===== src/rtl/gps_accum_pkg.sv =====
// Shared widths, slot-state encoding and the epoch result bundle for the
// GPS integrate-and-dump path.
package gps_accum_pkg;

  localparam int SAMPLE_W_DEF = 8;
  localparam int ACC_W_DEF    = 24;
  localparam int CNT_W_DEF    = 14;

  typedef enum logic [0:0] {
    SLOT_EMPTY = 1'b0,
    SLOT_FULL  = 1'b1
  } slot_state_e;

  // Fields are sized for the default build; narrower instances sign/zero-extend into them.
  typedef struct packed {
    logic signed [ACC_W_DEF-1:0] acc_i;
    logic signed [ACC_W_DEF-1:0] acc_q;
    logic [CNT_W_DEF-1:0]        cnt;
    logic                        sat;
  } epoch_result_t;

endpackage


===== src/rtl/integrate_dump_sat_add.sv =====
// Signed saturating accumulate step: a_i + sign-extended b_i, clamped to the
// ACC_W range, with a flag raised whenever clamping happened.
module sat_add #(
  parameter int IN_W  = 8,
  parameter int ACC_W = 24
) (
  input  logic signed [ACC_W-1:0] a_i,
  input  logic signed [IN_W-1:0]  b_i,
  input  logic                    en_i,
  output logic signed [ACC_W-1:0] sum_o,
  output logic                    sat_o
);

  localparam logic signed [ACC_W-1:0] MAX_C = {1'b0, {(ACC_W-1){1'b1}}};
  localparam logic signed [ACC_W-1:0] MIN_C = {1'b1, {(ACC_W-1){1'b0}}};

  logic [ACC_W:0] wide_s;

  // One guard bit: overflow shows up as disagreement between the top two bits.
  always_comb begin
    wide_s = {a_i[ACC_W-1], a_i} + {{(ACC_W+1-IN_W){b_i[IN_W-1]}}, b_i};
    if (!en_i) begin
      sum_o = a_i;
      sat_o = 1'b0;
    end else if (wide_s[ACC_W] != wide_s[ACC_W-1]) begin
      sum_o = wide_s[ACC_W] ? MIN_C : MAX_C;
      sat_o = 1'b1;
    end else begin
      sum_o = wide_s[ACC_W-1:0];
      sat_o = 1'b0;
    end
  end

endmodule


===== src/rtl/integrate_dump.sv =====
// Integrate-and-dump accumulator: sums I/Q samples over an epoch and offers
// the totals on dump through a one-entry valid/ready result slot.
module integrate_dump
  import gps_accum_pkg::*;
#(
  parameter int SAMPLE_W = SAMPLE_W_DEF,
  parameter int ACC_W    = ACC_W_DEF,
  parameter int CNT_W    = CNT_W_DEF
) (
  input  logic                       clk_in,
  input  logic                       rst,
  input  logic                       sample_valid,
  input  logic signed [SAMPLE_W-1:0] sample_i,
  input  logic signed [SAMPLE_W-1:0] sample_q,
  input  logic                       dump,
  output logic                       out_valid,
  input  logic                       out_ready,
  output logic signed [ACC_W-1:0]    acc_i_out,
  output logic signed [ACC_W-1:0]    acc_q_out,
  output logic [CNT_W-1:0]           cnt_out,
  output logic                       sat_out,
  output logic                       overrun
);

  localparam logic [CNT_W-1:0] CNT_MAX_C = {CNT_W{1'b1}};

  logic signed [ACC_W-1:0] acc_i_q, acc_q_q;
  logic [CNT_W-1:0]        cnt_q, cnt_d;
  logic                    sat_q, sat_d;

  logic signed [ACC_W-1:0] sum_i_s, sum_q_s;
  logic                    sat_i_s, sat_q_s;

  slot_state_e   state_q;
  epoch_result_t res_q, tot_s;
  logic          out_valid_q, overrun_q;
  logic          unused_s;

  sat_add #(.IN_W(SAMPLE_W), .ACC_W(ACC_W)) u_add_i (
    .a_i   (acc_i_q),
    .b_i   (sample_i),
    .en_i  (sample_valid),
    .sum_o (sum_i_s),
    .sat_o (sat_i_s)
  );

  sat_add #(.IN_W(SAMPLE_W), .ACC_W(ACC_W)) u_add_q (
    .a_i   (acc_q_q),
    .b_i   (sample_q),
    .en_i  (sample_valid),
    .sum_o (sum_q_s),
    .sat_o (sat_q_s)
  );

  // Sample count holds at full scale instead of wrapping.
  always_comb begin
    if (sample_valid && (cnt_q != CNT_MAX_C)) begin
      cnt_d = cnt_q + {{(CNT_W-1){1'b0}}, 1'b1};
    end else begin
      cnt_d = cnt_q;
    end
    sat_d = sat_q | sat_i_s | sat_q_s;
  end

  // Epoch totals include a sample arriving in the dump cycle.
  always_comb begin
    tot_s       = '0;
    tot_s.acc_i = ACC_W_DEF'(sum_i_s);
    tot_s.acc_q = ACC_W_DEF'(sum_q_s);
    tot_s.cnt   = CNT_W_DEF'(cnt_d);
    tot_s.sat   = sat_d;
  end

  // Running accumulators; every dump, dropped or not, starts a fresh epoch.
  always_ff @(posedge clk_in) begin
    if (rst || dump) begin
      acc_i_q <= '0;
      acc_q_q <= '0;
      cnt_q   <= '0;
      sat_q   <= 1'b0;
    end else begin
      acc_i_q <= sum_i_s;
      acc_q_q <= sum_q_s;
      cnt_q   <= cnt_d;
      sat_q   <= sat_d;
    end
  end

  // Result slot FSM with registered valid, data and sticky overrun.
  always_ff @(posedge clk_in) begin
    if (rst) begin
      state_q     <= SLOT_EMPTY;
      out_valid_q <= 1'b0;
      res_q       <= '0;
      overrun_q   <= 1'b0;
    end else begin
      case (state_q)
        SLOT_EMPTY: begin
          if (dump) begin
            res_q       <= tot_s;
            state_q     <= SLOT_FULL;
            out_valid_q <= 1'b1;
          end
        end
        SLOT_FULL: begin
          if (dump && out_ready) begin
            res_q <= tot_s;
          end else if (dump) begin
            overrun_q <= 1'b1;
          end else if (out_ready) begin
            state_q     <= SLOT_EMPTY;
            out_valid_q <= 1'b0;
          end
        end
        default: begin
          state_q     <= SLOT_EMPTY;
          out_valid_q <= 1'b0;
        end
      endcase
    end
  end

  assign out_valid = out_valid_q;
  assign overrun   = overrun_q;
  assign acc_i_out = res_q.acc_i[ACC_W-1:0];
  assign acc_q_out = res_q.acc_q[ACC_W-1:0];
  assign cnt_out   = res_q.cnt[CNT_W-1:0];
  assign sat_out   = res_q.sat;
  // Narrower builds leave high bundle bits unread; fold them here.
  assign unused_s  = ^res_q;

endmodule


===== config.mk =====
export PLATFORM = asap7
export DESIGN_NAME = integrate_dump
export DESIGN_NICKNAME = d
export VERILOG_FILES = /design/src/rtl/gps_accum_pkg.sv /design/src/rtl/integrate_dump_sat_add.sv /design/src/rtl/integrate_dump.sv
export SDC_FILE = /design/constraint.sdc
export NUM_CORES = 1
export LEC_CHECK = 0
export ABC_AREA = 1
export CELL_PAD_IN_SITES_DETAIL_PLACEMENT = 0
export CELL_PAD_IN_SITES_GLOBAL_PLACEMENT = 2
export CORE_MARGIN = 3
export CORE_UTILIZATION = 41
export CORNER = WC
export DETAILED_ROUTE_END_ITERATION = 10
export DONT_BUFFER_PORTS = 1
export PLACE_DENSITY = 0.9
export SYNTH_ARGS = -nofsm -noshare
export SYNTH_HDL_FRONTEND = slang
export SYNTH_SLANG_ARGS = --single-unit

===== constraint.sdc =====
# times in ps, capacitances in fF
create_clock -name clk_in -period 997 [get_ports clk_in]
set_input_delay 149.55 -clock clk_in [delete_from_list [all_inputs] [get_ports clk_in]]
set_output_delay 149.55 -clock clk_in [all_outputs]
set_load 1 [all_outputs]

==> results.cfg, run 1 <==
[synthesis]
ys_ff_latch = 129
syn_avg_cell_area_um2 = 0.114
async_reset_ff_share_pct = 0
ys.flop_type = DFFHQNx1
yosys.cell_types.count = 36
synth_cells = 1224
ys_warn_count = 1
ys_seq_area_share_pct = 27.0
synth_top_area_share_pct = 27.0
synth.net_count = 1249
synth_top_area_cell = DFFHQNx1
syn-cell-area_um2 = 139
synthTopCellsByArea = DFFHQNx1 27%, AOI21x1 10%, OAI21x1 8.8%, NOR2x1 8.2%, OA21x2 7.7%

[clocking]
clock_sinks = 129
ctsResizeCount = 0
clock_path_buffers = 2
holdBufCountCts = 0
postCtsSetupRepairBufs = 0
tritoncts = built
clk_latency_ps = 126
cts.reportedPaths.clkPinSlew_ps = 23
htree_levels = 4
cts_buffers = 17
cts-root-buf = BUFx4

[floorplan]
start_util_pct = 41.9
fp.dieW_um = 24.4
fp-row-count = 67
die_h_um = 24.4
core_um2 = 332
die_area_um2 = 597
io_pins = 86

[global_route]
gr-total-overflow = 0
grt_pass1_wl_um = 4610
globalRouteTotalUtil_pct = 6.11
grt_pass1_vias = 8519
grt_max_degree = 62

[detailed_routing]
wl_m4_um = 349
drtIter0Drc = 179
vias = 9366
ant_nets = 0
dr.max_layer_used = M5
via_per_inst = 6.94
wl_m2_um = 1300
m3_length_um = 1260
drt-total-wl_um = 3000
dr.pass1.iters = 4
drc_errors = 0
wl_per_cell_um = 2.22

[finish]
final_layout_size_suffix_gt1_share_pct = 21.5
n_antenna_cell = 0
final_cell_mix = 227 x INVx1, 131 x NOR2x1, 129 x DFFHQNx1
stdcell_count = 1350
mostFrequentLayoutCell = INVx1
syn2layout_area_growth_pct = 4.20
fin_nets = 1229

[power_and_ir_drop]
power.density_nw_per_um2 = 2570
irDropWorstVdd_v = 0.00102
leakagePower_uw = 1.60

[sta]
slew_headroom_pct = 23.7
fin_crit_sh_pct = 85.2
finalSetupTns_ps = 0
tightest_slew_ps = 244
drv_slew = 0
finalHoldViolCount = 0
min_period_ps = 849
fmax_mhz = 1180
finalSetupViolations = 0
rsz0062_at_grt = no
fin_skew_ps = 8.11

[critical_path]
crit_type = reg -> reg
crit_required_ps = 1093
cp-end-kind = register
crit_arrival_ps = 945
cp-start-kind = register
path_max_fanout = 10

[run]
drv_cap = 0

[outcome]
status = finished clean

[placed_design]
placed_cells = 1319
gp_congestion = 0.567
port_buffers = 0
place_hpwl_um = 2350

[min_path]
hold_path.class = in -> reg
==> final cells by class <==
class | instances | area, µm²
tap | 134 | 3.91
multi-input combinational | 813 | 87.2
inverter | 231 | 10.2
clock inverter | 9 | 0.860
clock buffer | 22 | 4.36
fill | 1707 | 187
timing repair buffer | 12 | 0.991
sequential | 129 | 37.6
==> per-layer routing <==
metal	vias to the layer above	global-route usage, %
M1	3821	-
M2	5097	14.6
M3	378	10.5
M4	70	3.37
M5	0	1.54
M6	0	0
M7	-	0
==> metrics by stage <==
stage	util, %	power [µW]	hold WS (ps)	setup WS (ps)	area (µm²)
6_report	43.7	374	35.8	148	145
5_1_grt	43.7	387	25.5	107	145
4_1_cts	43.7	377	30.2	152	145
3_5_place_dp	42.1	250	95.9	98.3	140
3_3_place_gp	42.1	250	95.3	105	140
2_1_floorplan	-	239	93.0	30.4	139
==> path summary, 6_finish.rpt <==
kind	from	end	slack, ps	cells after the start
worst min register to register	sat_q	sat_q	96	2
worst max-delay path	acc_i_q[7]	acc_i_out[4]	148	16
worst max register to register	acc_i_q[7]	acc_i_out[4]	148	16
worst min-delay path	dump	state_q	36	1
==> report_power, final <==
| group | internal, µW | total, µW | leakage [µW] | switching, µW |
|---|---|---|---|---|
| clock network | 75.4 | 128 | 0.104 | 52.9 |
| logic | 44.2 | 108 | 1.15 | 63.2 |
| registers | 131 | 137 | 0.350 | 5.39 |
==> critical path: stages (launching register included) <==
cell and delay (ps):
DFFHQNx1 116, XNOR2x2 79, NAND2x1 37, NOR2x1 30, NAND2x1 29, NOR2x1 37, OAI21x1 33, AO21x1 33
OA21x2 35, FAx1 92, AND2x2 61, NOR2x1 21, INVx1 62, AO21x1 49, AO21x1 33, AO22x1 48
AOI21x1 21
==> registers in the layout, summed over array words and instances, names as in the netlist <==
signal,count
acc_i_out,24
acc_i_q,24
acc_q_out,24
acc_q_q,24
cnt_out,14
cnt_q,14
out_valid,1
overrun,1
sat_out,1
sat_q,1
state_q,1
==> cells in the mapped netlist, types with 2 or more instances <==
| cell | count |
|---|---|
| AOI21x1 | 123 |
| NAND2x1 | 119 |
| NOR2x1 | 131 |
| NAND3x1 | 8 |
| AND2x2 | 26 |
| BUFx6f | 2 |
| AOI22x1 | 4 |
| XNOR2x2 | 40 |
| BUFx12f | 2 |
| BUFx3 | 2 |
| INVx1 | 229 |
| BUFx2 | 44 |
| AO21x1 | 55 |
| OA211x2 | 3 |
| AO22x1 | 6 |
| DFFHQNx1 | 129 |
| OR2x2 | 2 |
| AND3x1 | 26 |
| OAI22x1 | 4 |
| OA21x2 | 105 |
| OR3x1 | 8 |
| OAI21x1 | 105 |
| FAx1 | 4 |
| XOR2x2 | 35 |
==> cell families after synthesis <==
group | share of synthesized area, %
DFF | 27.0
xor gates and xnor gates | 8.89
and+or+nand+nor | 21.0
adders and majority gates | 0.586
AOI/OAI and AO/OA | 32.1
buffers and inverters | 10.4
No activity file was read; power rests on OpenSTA's default activity.
==> run 2: changes to the inputs <==
--- a/config.mk
+++ b/config.mk
@@ -7,11 +7,11 @@
 export LEC_CHECK = 0
 export ABC_AREA = 1
+export BUFFER_PORTS_ARGS = -buffer_cell BUFx2_ASAP7_75t_R
 export CELL_PAD_IN_SITES_DETAIL_PLACEMENT = 0
 export CELL_PAD_IN_SITES_GLOBAL_PLACEMENT = 2
 export CORE_MARGIN = 3
-export CORE_UTILIZATION = 41
+export CORE_UTILIZATION = 39
 export CORNER = WC
 export DETAILED_ROUTE_END_ITERATION = 10
-export DONT_BUFFER_PORTS = 1
 export PLACE_DENSITY = 0.9
 export SYNTH_ARGS = -nofsm -noshare
--- a/constraint.sdc
+++ b/constraint.sdc
@@ -3,3 +3,3 @@
 set_input_delay 149.55 -clock clk_in [delete_from_list [all_inputs] [get_ports clk_in]]
 set_output_delay 149.55 -clock clk_in [all_outputs]
-set_load 1 [all_outputs]
+set_load 5 [all_outputs]
==> results.cfg, run 2 (synthesis gave the netlist of run 1 again) <==
[placed_design]
place_hpwl_um = 2440
gp_congestion = 0.559
port_buffers = 85

[detailed_routing]
drc_errors = 0
vias = 9874
drtIter0Drc = 78
wl_per_cell_um = 2.13
dr.pass1.iters = 4
m3_length_um = 1360
ant_nets = 0
via_per_inst = 6.83
wl_m4_um = 271
drt-total-wl_um = 3080
wl_m2_um = 1370

[clocking]
postCtsSetupRepairBufs = 0
cts_buffers = 17
clk_latency_ps = 128
clock_sinks = 129
clock_path_buffers = 2
holdBufCountCts = 0
ctsResizeCount = 0
htree_levels = 4
cts-root-buf = BUFx4
tritoncts = built
cts.reportedPaths.clkPinSlew_ps = 24

[sta]
slew_headroom_pct = 25.7
finalSetupViolations = 0
drv_slew = 0
rsz0062_at_grt = no
min_period_ps = 855
fmax_mhz = 1170
finalHoldWorstSlack_ps = 67.3
fin_crit_sh_pct = 85.7
tightest_slew_ps = 238
fin_skew_ps = 8.62
finalSetupTns_ps = 0
finalHoldViolCount = 0

[finish]
nFillCells = 1876
n_antenna_cell = 0
fin_nets = 1320
final_layout_size_suffix_gt1_share_pct = 27.0
syn2layout_area_growth_pct = 9.42
mostFrequentLayoutCell = INVx1
final_cell_mix = 227 x INVx1, 131 x NOR2x1, 129 x DFFHQNx1

[power_and_ir_drop]
leakagePower_uw = 1.72
p_total_uw = 386
p_clk_share_pct = 32.0
power.density_nw_per_um2 = 2530
pwr-share-seq_pct = 35.4
sw_frac_of_total_pct = 35.5
power_frac_comb_pct = 32.6
p_int_uw = 247
irDropWorstVdd_v = 0.00109
switchingPower_uw = 137

[global_route]
grt_pass1_wl_um = 4780
grt_pass1_vias = 8835
grt_max_degree = 72
globalRouteTotalUtil_pct = 6.03
gr-total-overflow = 0

[critical_path]
r2r-start = acc_i_q[7]
crit_type = in -> reg
timing.rr.end = acc_i_out[5]
r2r_setup_slack_ps = 153
cp-end-kind = register
path_max_fanout = 13
crit_required_ps = 1108
r2r_cells = 16
crit_arrival_ps = 965
cp-start-kind = input pin

[min_path]
hold_path_end = state_q
hold_path.class = in -> reg
hold_path_startpoint = dump
worstHoldPathCells = 2

[outcome]
status = finished clean

[floorplan]
io_pins = 86
fp.dieW_um = 24.9
die_area_um2 = 620
start_util_pct = 39.7
fp-row-count = 69
die_h_um = 24.9
core_um2 = 351

[run]
drv_cap = 0
run 2: power groups by stage:
stage          Clock, µW  Sequential, µW  Combinational [µW]
2_1_floorplan          0             140                 108
3_3_place_gp           0             141                 126
3_5_place_dp           0             141                 127
4_1_cts              126             137                 127
5_1_grt              130             137                 133
6_report             123             137                 126
run 2: final cells by class:
class | instances | area (µm²) | share of cell area [%]
repair buffers | 103 | 7.76 | 5.09
clock buffers | 20 | 3.81 | 2.50
clock inverters | 12 | 1.81 | 1.19
multi-input cells | 813 | 87.2 | 57.2
inverters | 231 | 10.2 | 6.69
well taps | 138 | 4.02 | 2.64
flip-flops and latches | 129 | 37.6 | 24.7
run 2: critical path, cell delays in order:
cell	delay [ps]
BUFx2	59
BUFx6f	56
XNOR2x2	67
NAND2x1	39
NOR2x1	39
NAND2x1	36
INVx1	22
OAI21x1	19
AO21x1	33
OA21x2	34
FAx1	86
AND2x2	59
NOR2x1	23
INVx1	80
NOR2x1	44
OA21x2	36
OA22x2	40
OA21x2	37
run 2: how the worst max path moves through the flow:
stage / start / endpoint / cells past startpoint
after floorplan: sample_i[7] / acc_i_out[6] / 18
after global placement: sample_i[7] / acc_i_out[2] / 18
after global routing: sample_i[7] / acc_i_out[2] / 18
after detailed placement: sample_i[7] / acc_i_out[2] / 18
final: sample_i[7] / acc_i_out[2] / 18
after CTS: sample_i[7] / acc_i_out[2] / 18
run 2: metal layers:
| metal | up-vias | track usage (%) | share of wire (%) |
|---|---|---|---|
| M5 | 0 | 1.49 | 2.5 |
| M4 | 59 | 2.19 | 8.8 |
| M6 | 0 | 0 | 0 |
| M1 | 4005 | - | - |
| M3 | 396 | 11.0 | 44 |
| M2 | 5414 | 14.8 | 45 |
| M7 | - | 0 | 0 |
run 2: stage by stage:
step                      instances  util (%)  area, µm²  setup WS (ps)
after floorplan                1224         -        139           30.4
after global placement         1414      41.8        147           37.0
after detailed placement       1414      41.8        147           23.5
after CTS                      1446      43.4        152            146
after global routing           1446      43.4        152            110
final                          1446      43.4        152            142
==> run 3: changes to the inputs <==
- ABC_AREA: 1 -> not set
- PLACE_DENSITY: 0.9 -> 0.89
==> results.cfg, run 3 <==
[placed_design]
place_hpwl_um = 2330
post-place-ws_ps = 23.3
port_buffers = 85
gp_congestion = 0.560

[critical_path]
crit_top_cell = AO21x1
crit_arrival_ps = 1020
r2r_cells = 15
critical_path.cell_chain = NAND2x1 > NOR2x1 > AND5x1 > AO21x1 > AO21x1 > AND2x2 > AO21x1 > AO21x1 > FAx1 > BUFx2 > NAND2x1 > AOI211x1 > OR5x1 > OR3x1 > OA211x2
r2r-start = acc_i_q[9]
cp_slowest_cell = DFFHQNx1
critPathMaxStageDelay_ps = 126
cp-start-kind = register
crit_path_end = acc_i_out[16]
path_max_fanout = 9
crit_type = reg -> reg
startpoint = acc_i_q[9]
timing.rr.end = acc_i_out[16]
cp-end-kind = register
crit_required_ps = 1112
r2r_setup_slack_ps = 92

[synthesis]
ys_warn_count = 1
ys.flop_type = DFFHQNx1
synth_cells = 1136
syn_avg_cell_area_um2 = 0.119
syn-cell-area_um2 = 135
ys_seq_area_share_pct = 27.8
yosysMostFrequentCell = INVx1
synth_top_area_cell = DFFHQNx1
yosys.cell_types.count = 49
ys_ff_latch = 129
synth.net_count = 1161
synthTopCellsByCount = 138 x INVx1, 129 x DFFHQNx1, 111 x BUFx2, 88 x AND2x2, 71 x NAND2x1
synthTopCellsByArea = DFFHQNx1 28%, BUFx2 6.0%, AND2x2 5.7%, OA211x2 4.7%, NAND2x1 4.6%
async_reset_ff_share_pct = 0
synth_top_area_share_pct = 27.8

[sta]
fin_crit_sh_pct = 90.7
fin_skew_ps = 9.29
finalHoldViolCount = 0
tightest_slew_ps = 247
finalSetupTns_ps = 0
fmax_mhz = 1110
slew_headroom_pct = 23.0
finalSetupViolations = 0
min_period_ps = 905
drv_slew = 0
setup_ws_ps = 92.3
rsz0062_at_grt = no

[floorplan]
fp-row-count = 68
die_area_um2 = 606
fp.dieW_um = 24.6
core_um2 = 341
die_h_um = 24.6
io_pins = 86
start_util_pct = 39.6

[detailed_routing]
drtIter0Drc = 164
drc_errors = 0
vias = 9825
drt-total-wl_um = 3130
wl_per_cell_um = 2.43
via_per_inst = 7.64
dr.pass1.iters = 4
ant_nets = 0

[outcome]
status = finished clean

[finish]
final_cell_mix = 137 x INVx1, 129 x DFFHQNx1, 102 x BUFx2
mostFrequentLayoutCell = INVx1
nFillCells = 1739
syn2layout_area_growth_pct = 6.76
fin_nets = 1162
n_antenna_cell = 0
final_layout_size_suffix_gt1_share_pct = 36.2

[global_route]
grtUsagem3_pct = 12.0
gr-total-overflow = 0
grt_max_degree = 72
m2_usage_pct = 14.1
grt_pass1_vias = 8703
grt_pass1_wl_um = 4730
use_m4_pct = 1.68
globalRouteTotalUtil_pct = 6.03
busiest_layer = M2

[clocking]
clk_latency_ps = 128
cts_buffers = 17
cts.reportedPaths.clkPinSlew_ps = 26
cts-root-buf = BUFx4
tritoncts = built
clock_path_buffers = 2
ctsResizeCount = 0
postCtsSetupRepairBufs = 0
clock_sinks = 129
htree_levels = 4
holdBufCountCts = 0

[power_and_ir_drop]
leakagePower_uw = 1.72
irDropWorstVdd_v = 0.00120
power.density_nw_per_um2 = 3090

[min_path]
hold_path.class = in -> reg

[run]
drv_cap = 0
-- run 3: changes by cell type in the layout (fill, tap and decap cells not counted), sizes merged, moves of 24 or more --
| cell | delta |
|---|---|
| AND2 | +61 |
| AOI21 | -112 |
| INV | -93 |
| NAND2 | -46 |
| NOR2 | -78 |
| OA21 | -64 |
| OA211 | +51 |
| OAI21 | -62 |
| OR3 | +26 |
| XOR2 | -24 |
-- run 3: layout make-up --
type | instances | area (µm²) | share of cell area [%]
clock buffer | 21 | 4.88 | 3.38
clock inverter | 11 | 2.06 | 1.42
inverter | 140 | 6.17 | 4.27
multi-input combinational | 743 | 81.8 | 56.7
sequential | 129 | 37.6 | 26.1
tap | 136 | 3.97 | 2.75
timing repair buffer | 106 | 7.84 | 5.43
-- run 3: how the worst min path moves through the flow --
stage	startpoint	to	depth (start not counted)
after floorplan	acc_i_out[20]	acc_i_out[20]	2
after CTS	dump	state_q	2
after global routing	dump	state_q	2
after global placement	acc_q_out[21]	acc_q_out[21]	2
final	dump	state_q	2
after detailed placement	acc_q_out[21]	acc_q_out[21]	2
-- run 3: worst max-delay path, delay by kind of cell, from the launching register on --
family,cells,cell delay (ps)
and+or+nand+nor,7,352
AOI/OAI and AO/OA,6,234
adders and majority gates,1,107
DFF,1,126
buffers and inverters,1,70
-- run 3: where the power goes --
| group | switching [µW] | internal, µW |
|---|---|---|
| logic | 82.7 | 68.5 |
| clock network | 58.7 | 88.4 |
| registers | 10.9 | 135 |
-- run 3: stage by stage --
step | instances | cell area (µm²) | utilization [%] | hold WS [ps] | power, µW
after floorplan | 1136 | 135 | - | 90.9 | 285
after global placement | 1254 | 137 | 40.3 | 92.9 | 303
after detailed placement | 1254 | 137 | 40.3 | 93.5 | 303
after CTS | 1286 | 144 | 42.3 | 68.8 | 449
after global routing | 1286 | 144 | 42.3 | 64.7 | 462
final | 1286 | 144 | 42.3 | 73.5 | 446
-- run 3: kinds of logic (layout without fill, tap and decap cells) --
| logic type | count (synthesis) | in the layout | synth area share [%] |
|---|---|---|---|
| and+or+nand+nor | 373 | 373 | 25.7 |
| AOI/OAI and AO/OA | 322 | 322 | 29.0 |
| buffers and inverters | 264 | 278 | 11.7 |
| DFF | 129 | 129 | 27.8 |
| xor gates and xnor gates | 43 | 43 | 5.15 |
| adders and majority gates | 5 | 5 | 0.701 |
-- run 3: metal layers --
layer  vias to the layer above  wire [µm]  part of all wire [%]
M7                           -          0                     0
M6                           0          0                     0
M5                           0         69                   2.2
M4                          70        208                   6.7
M3                         411       1500                    48
M2                        5493       1350                    43
M1                        3851          -                     -
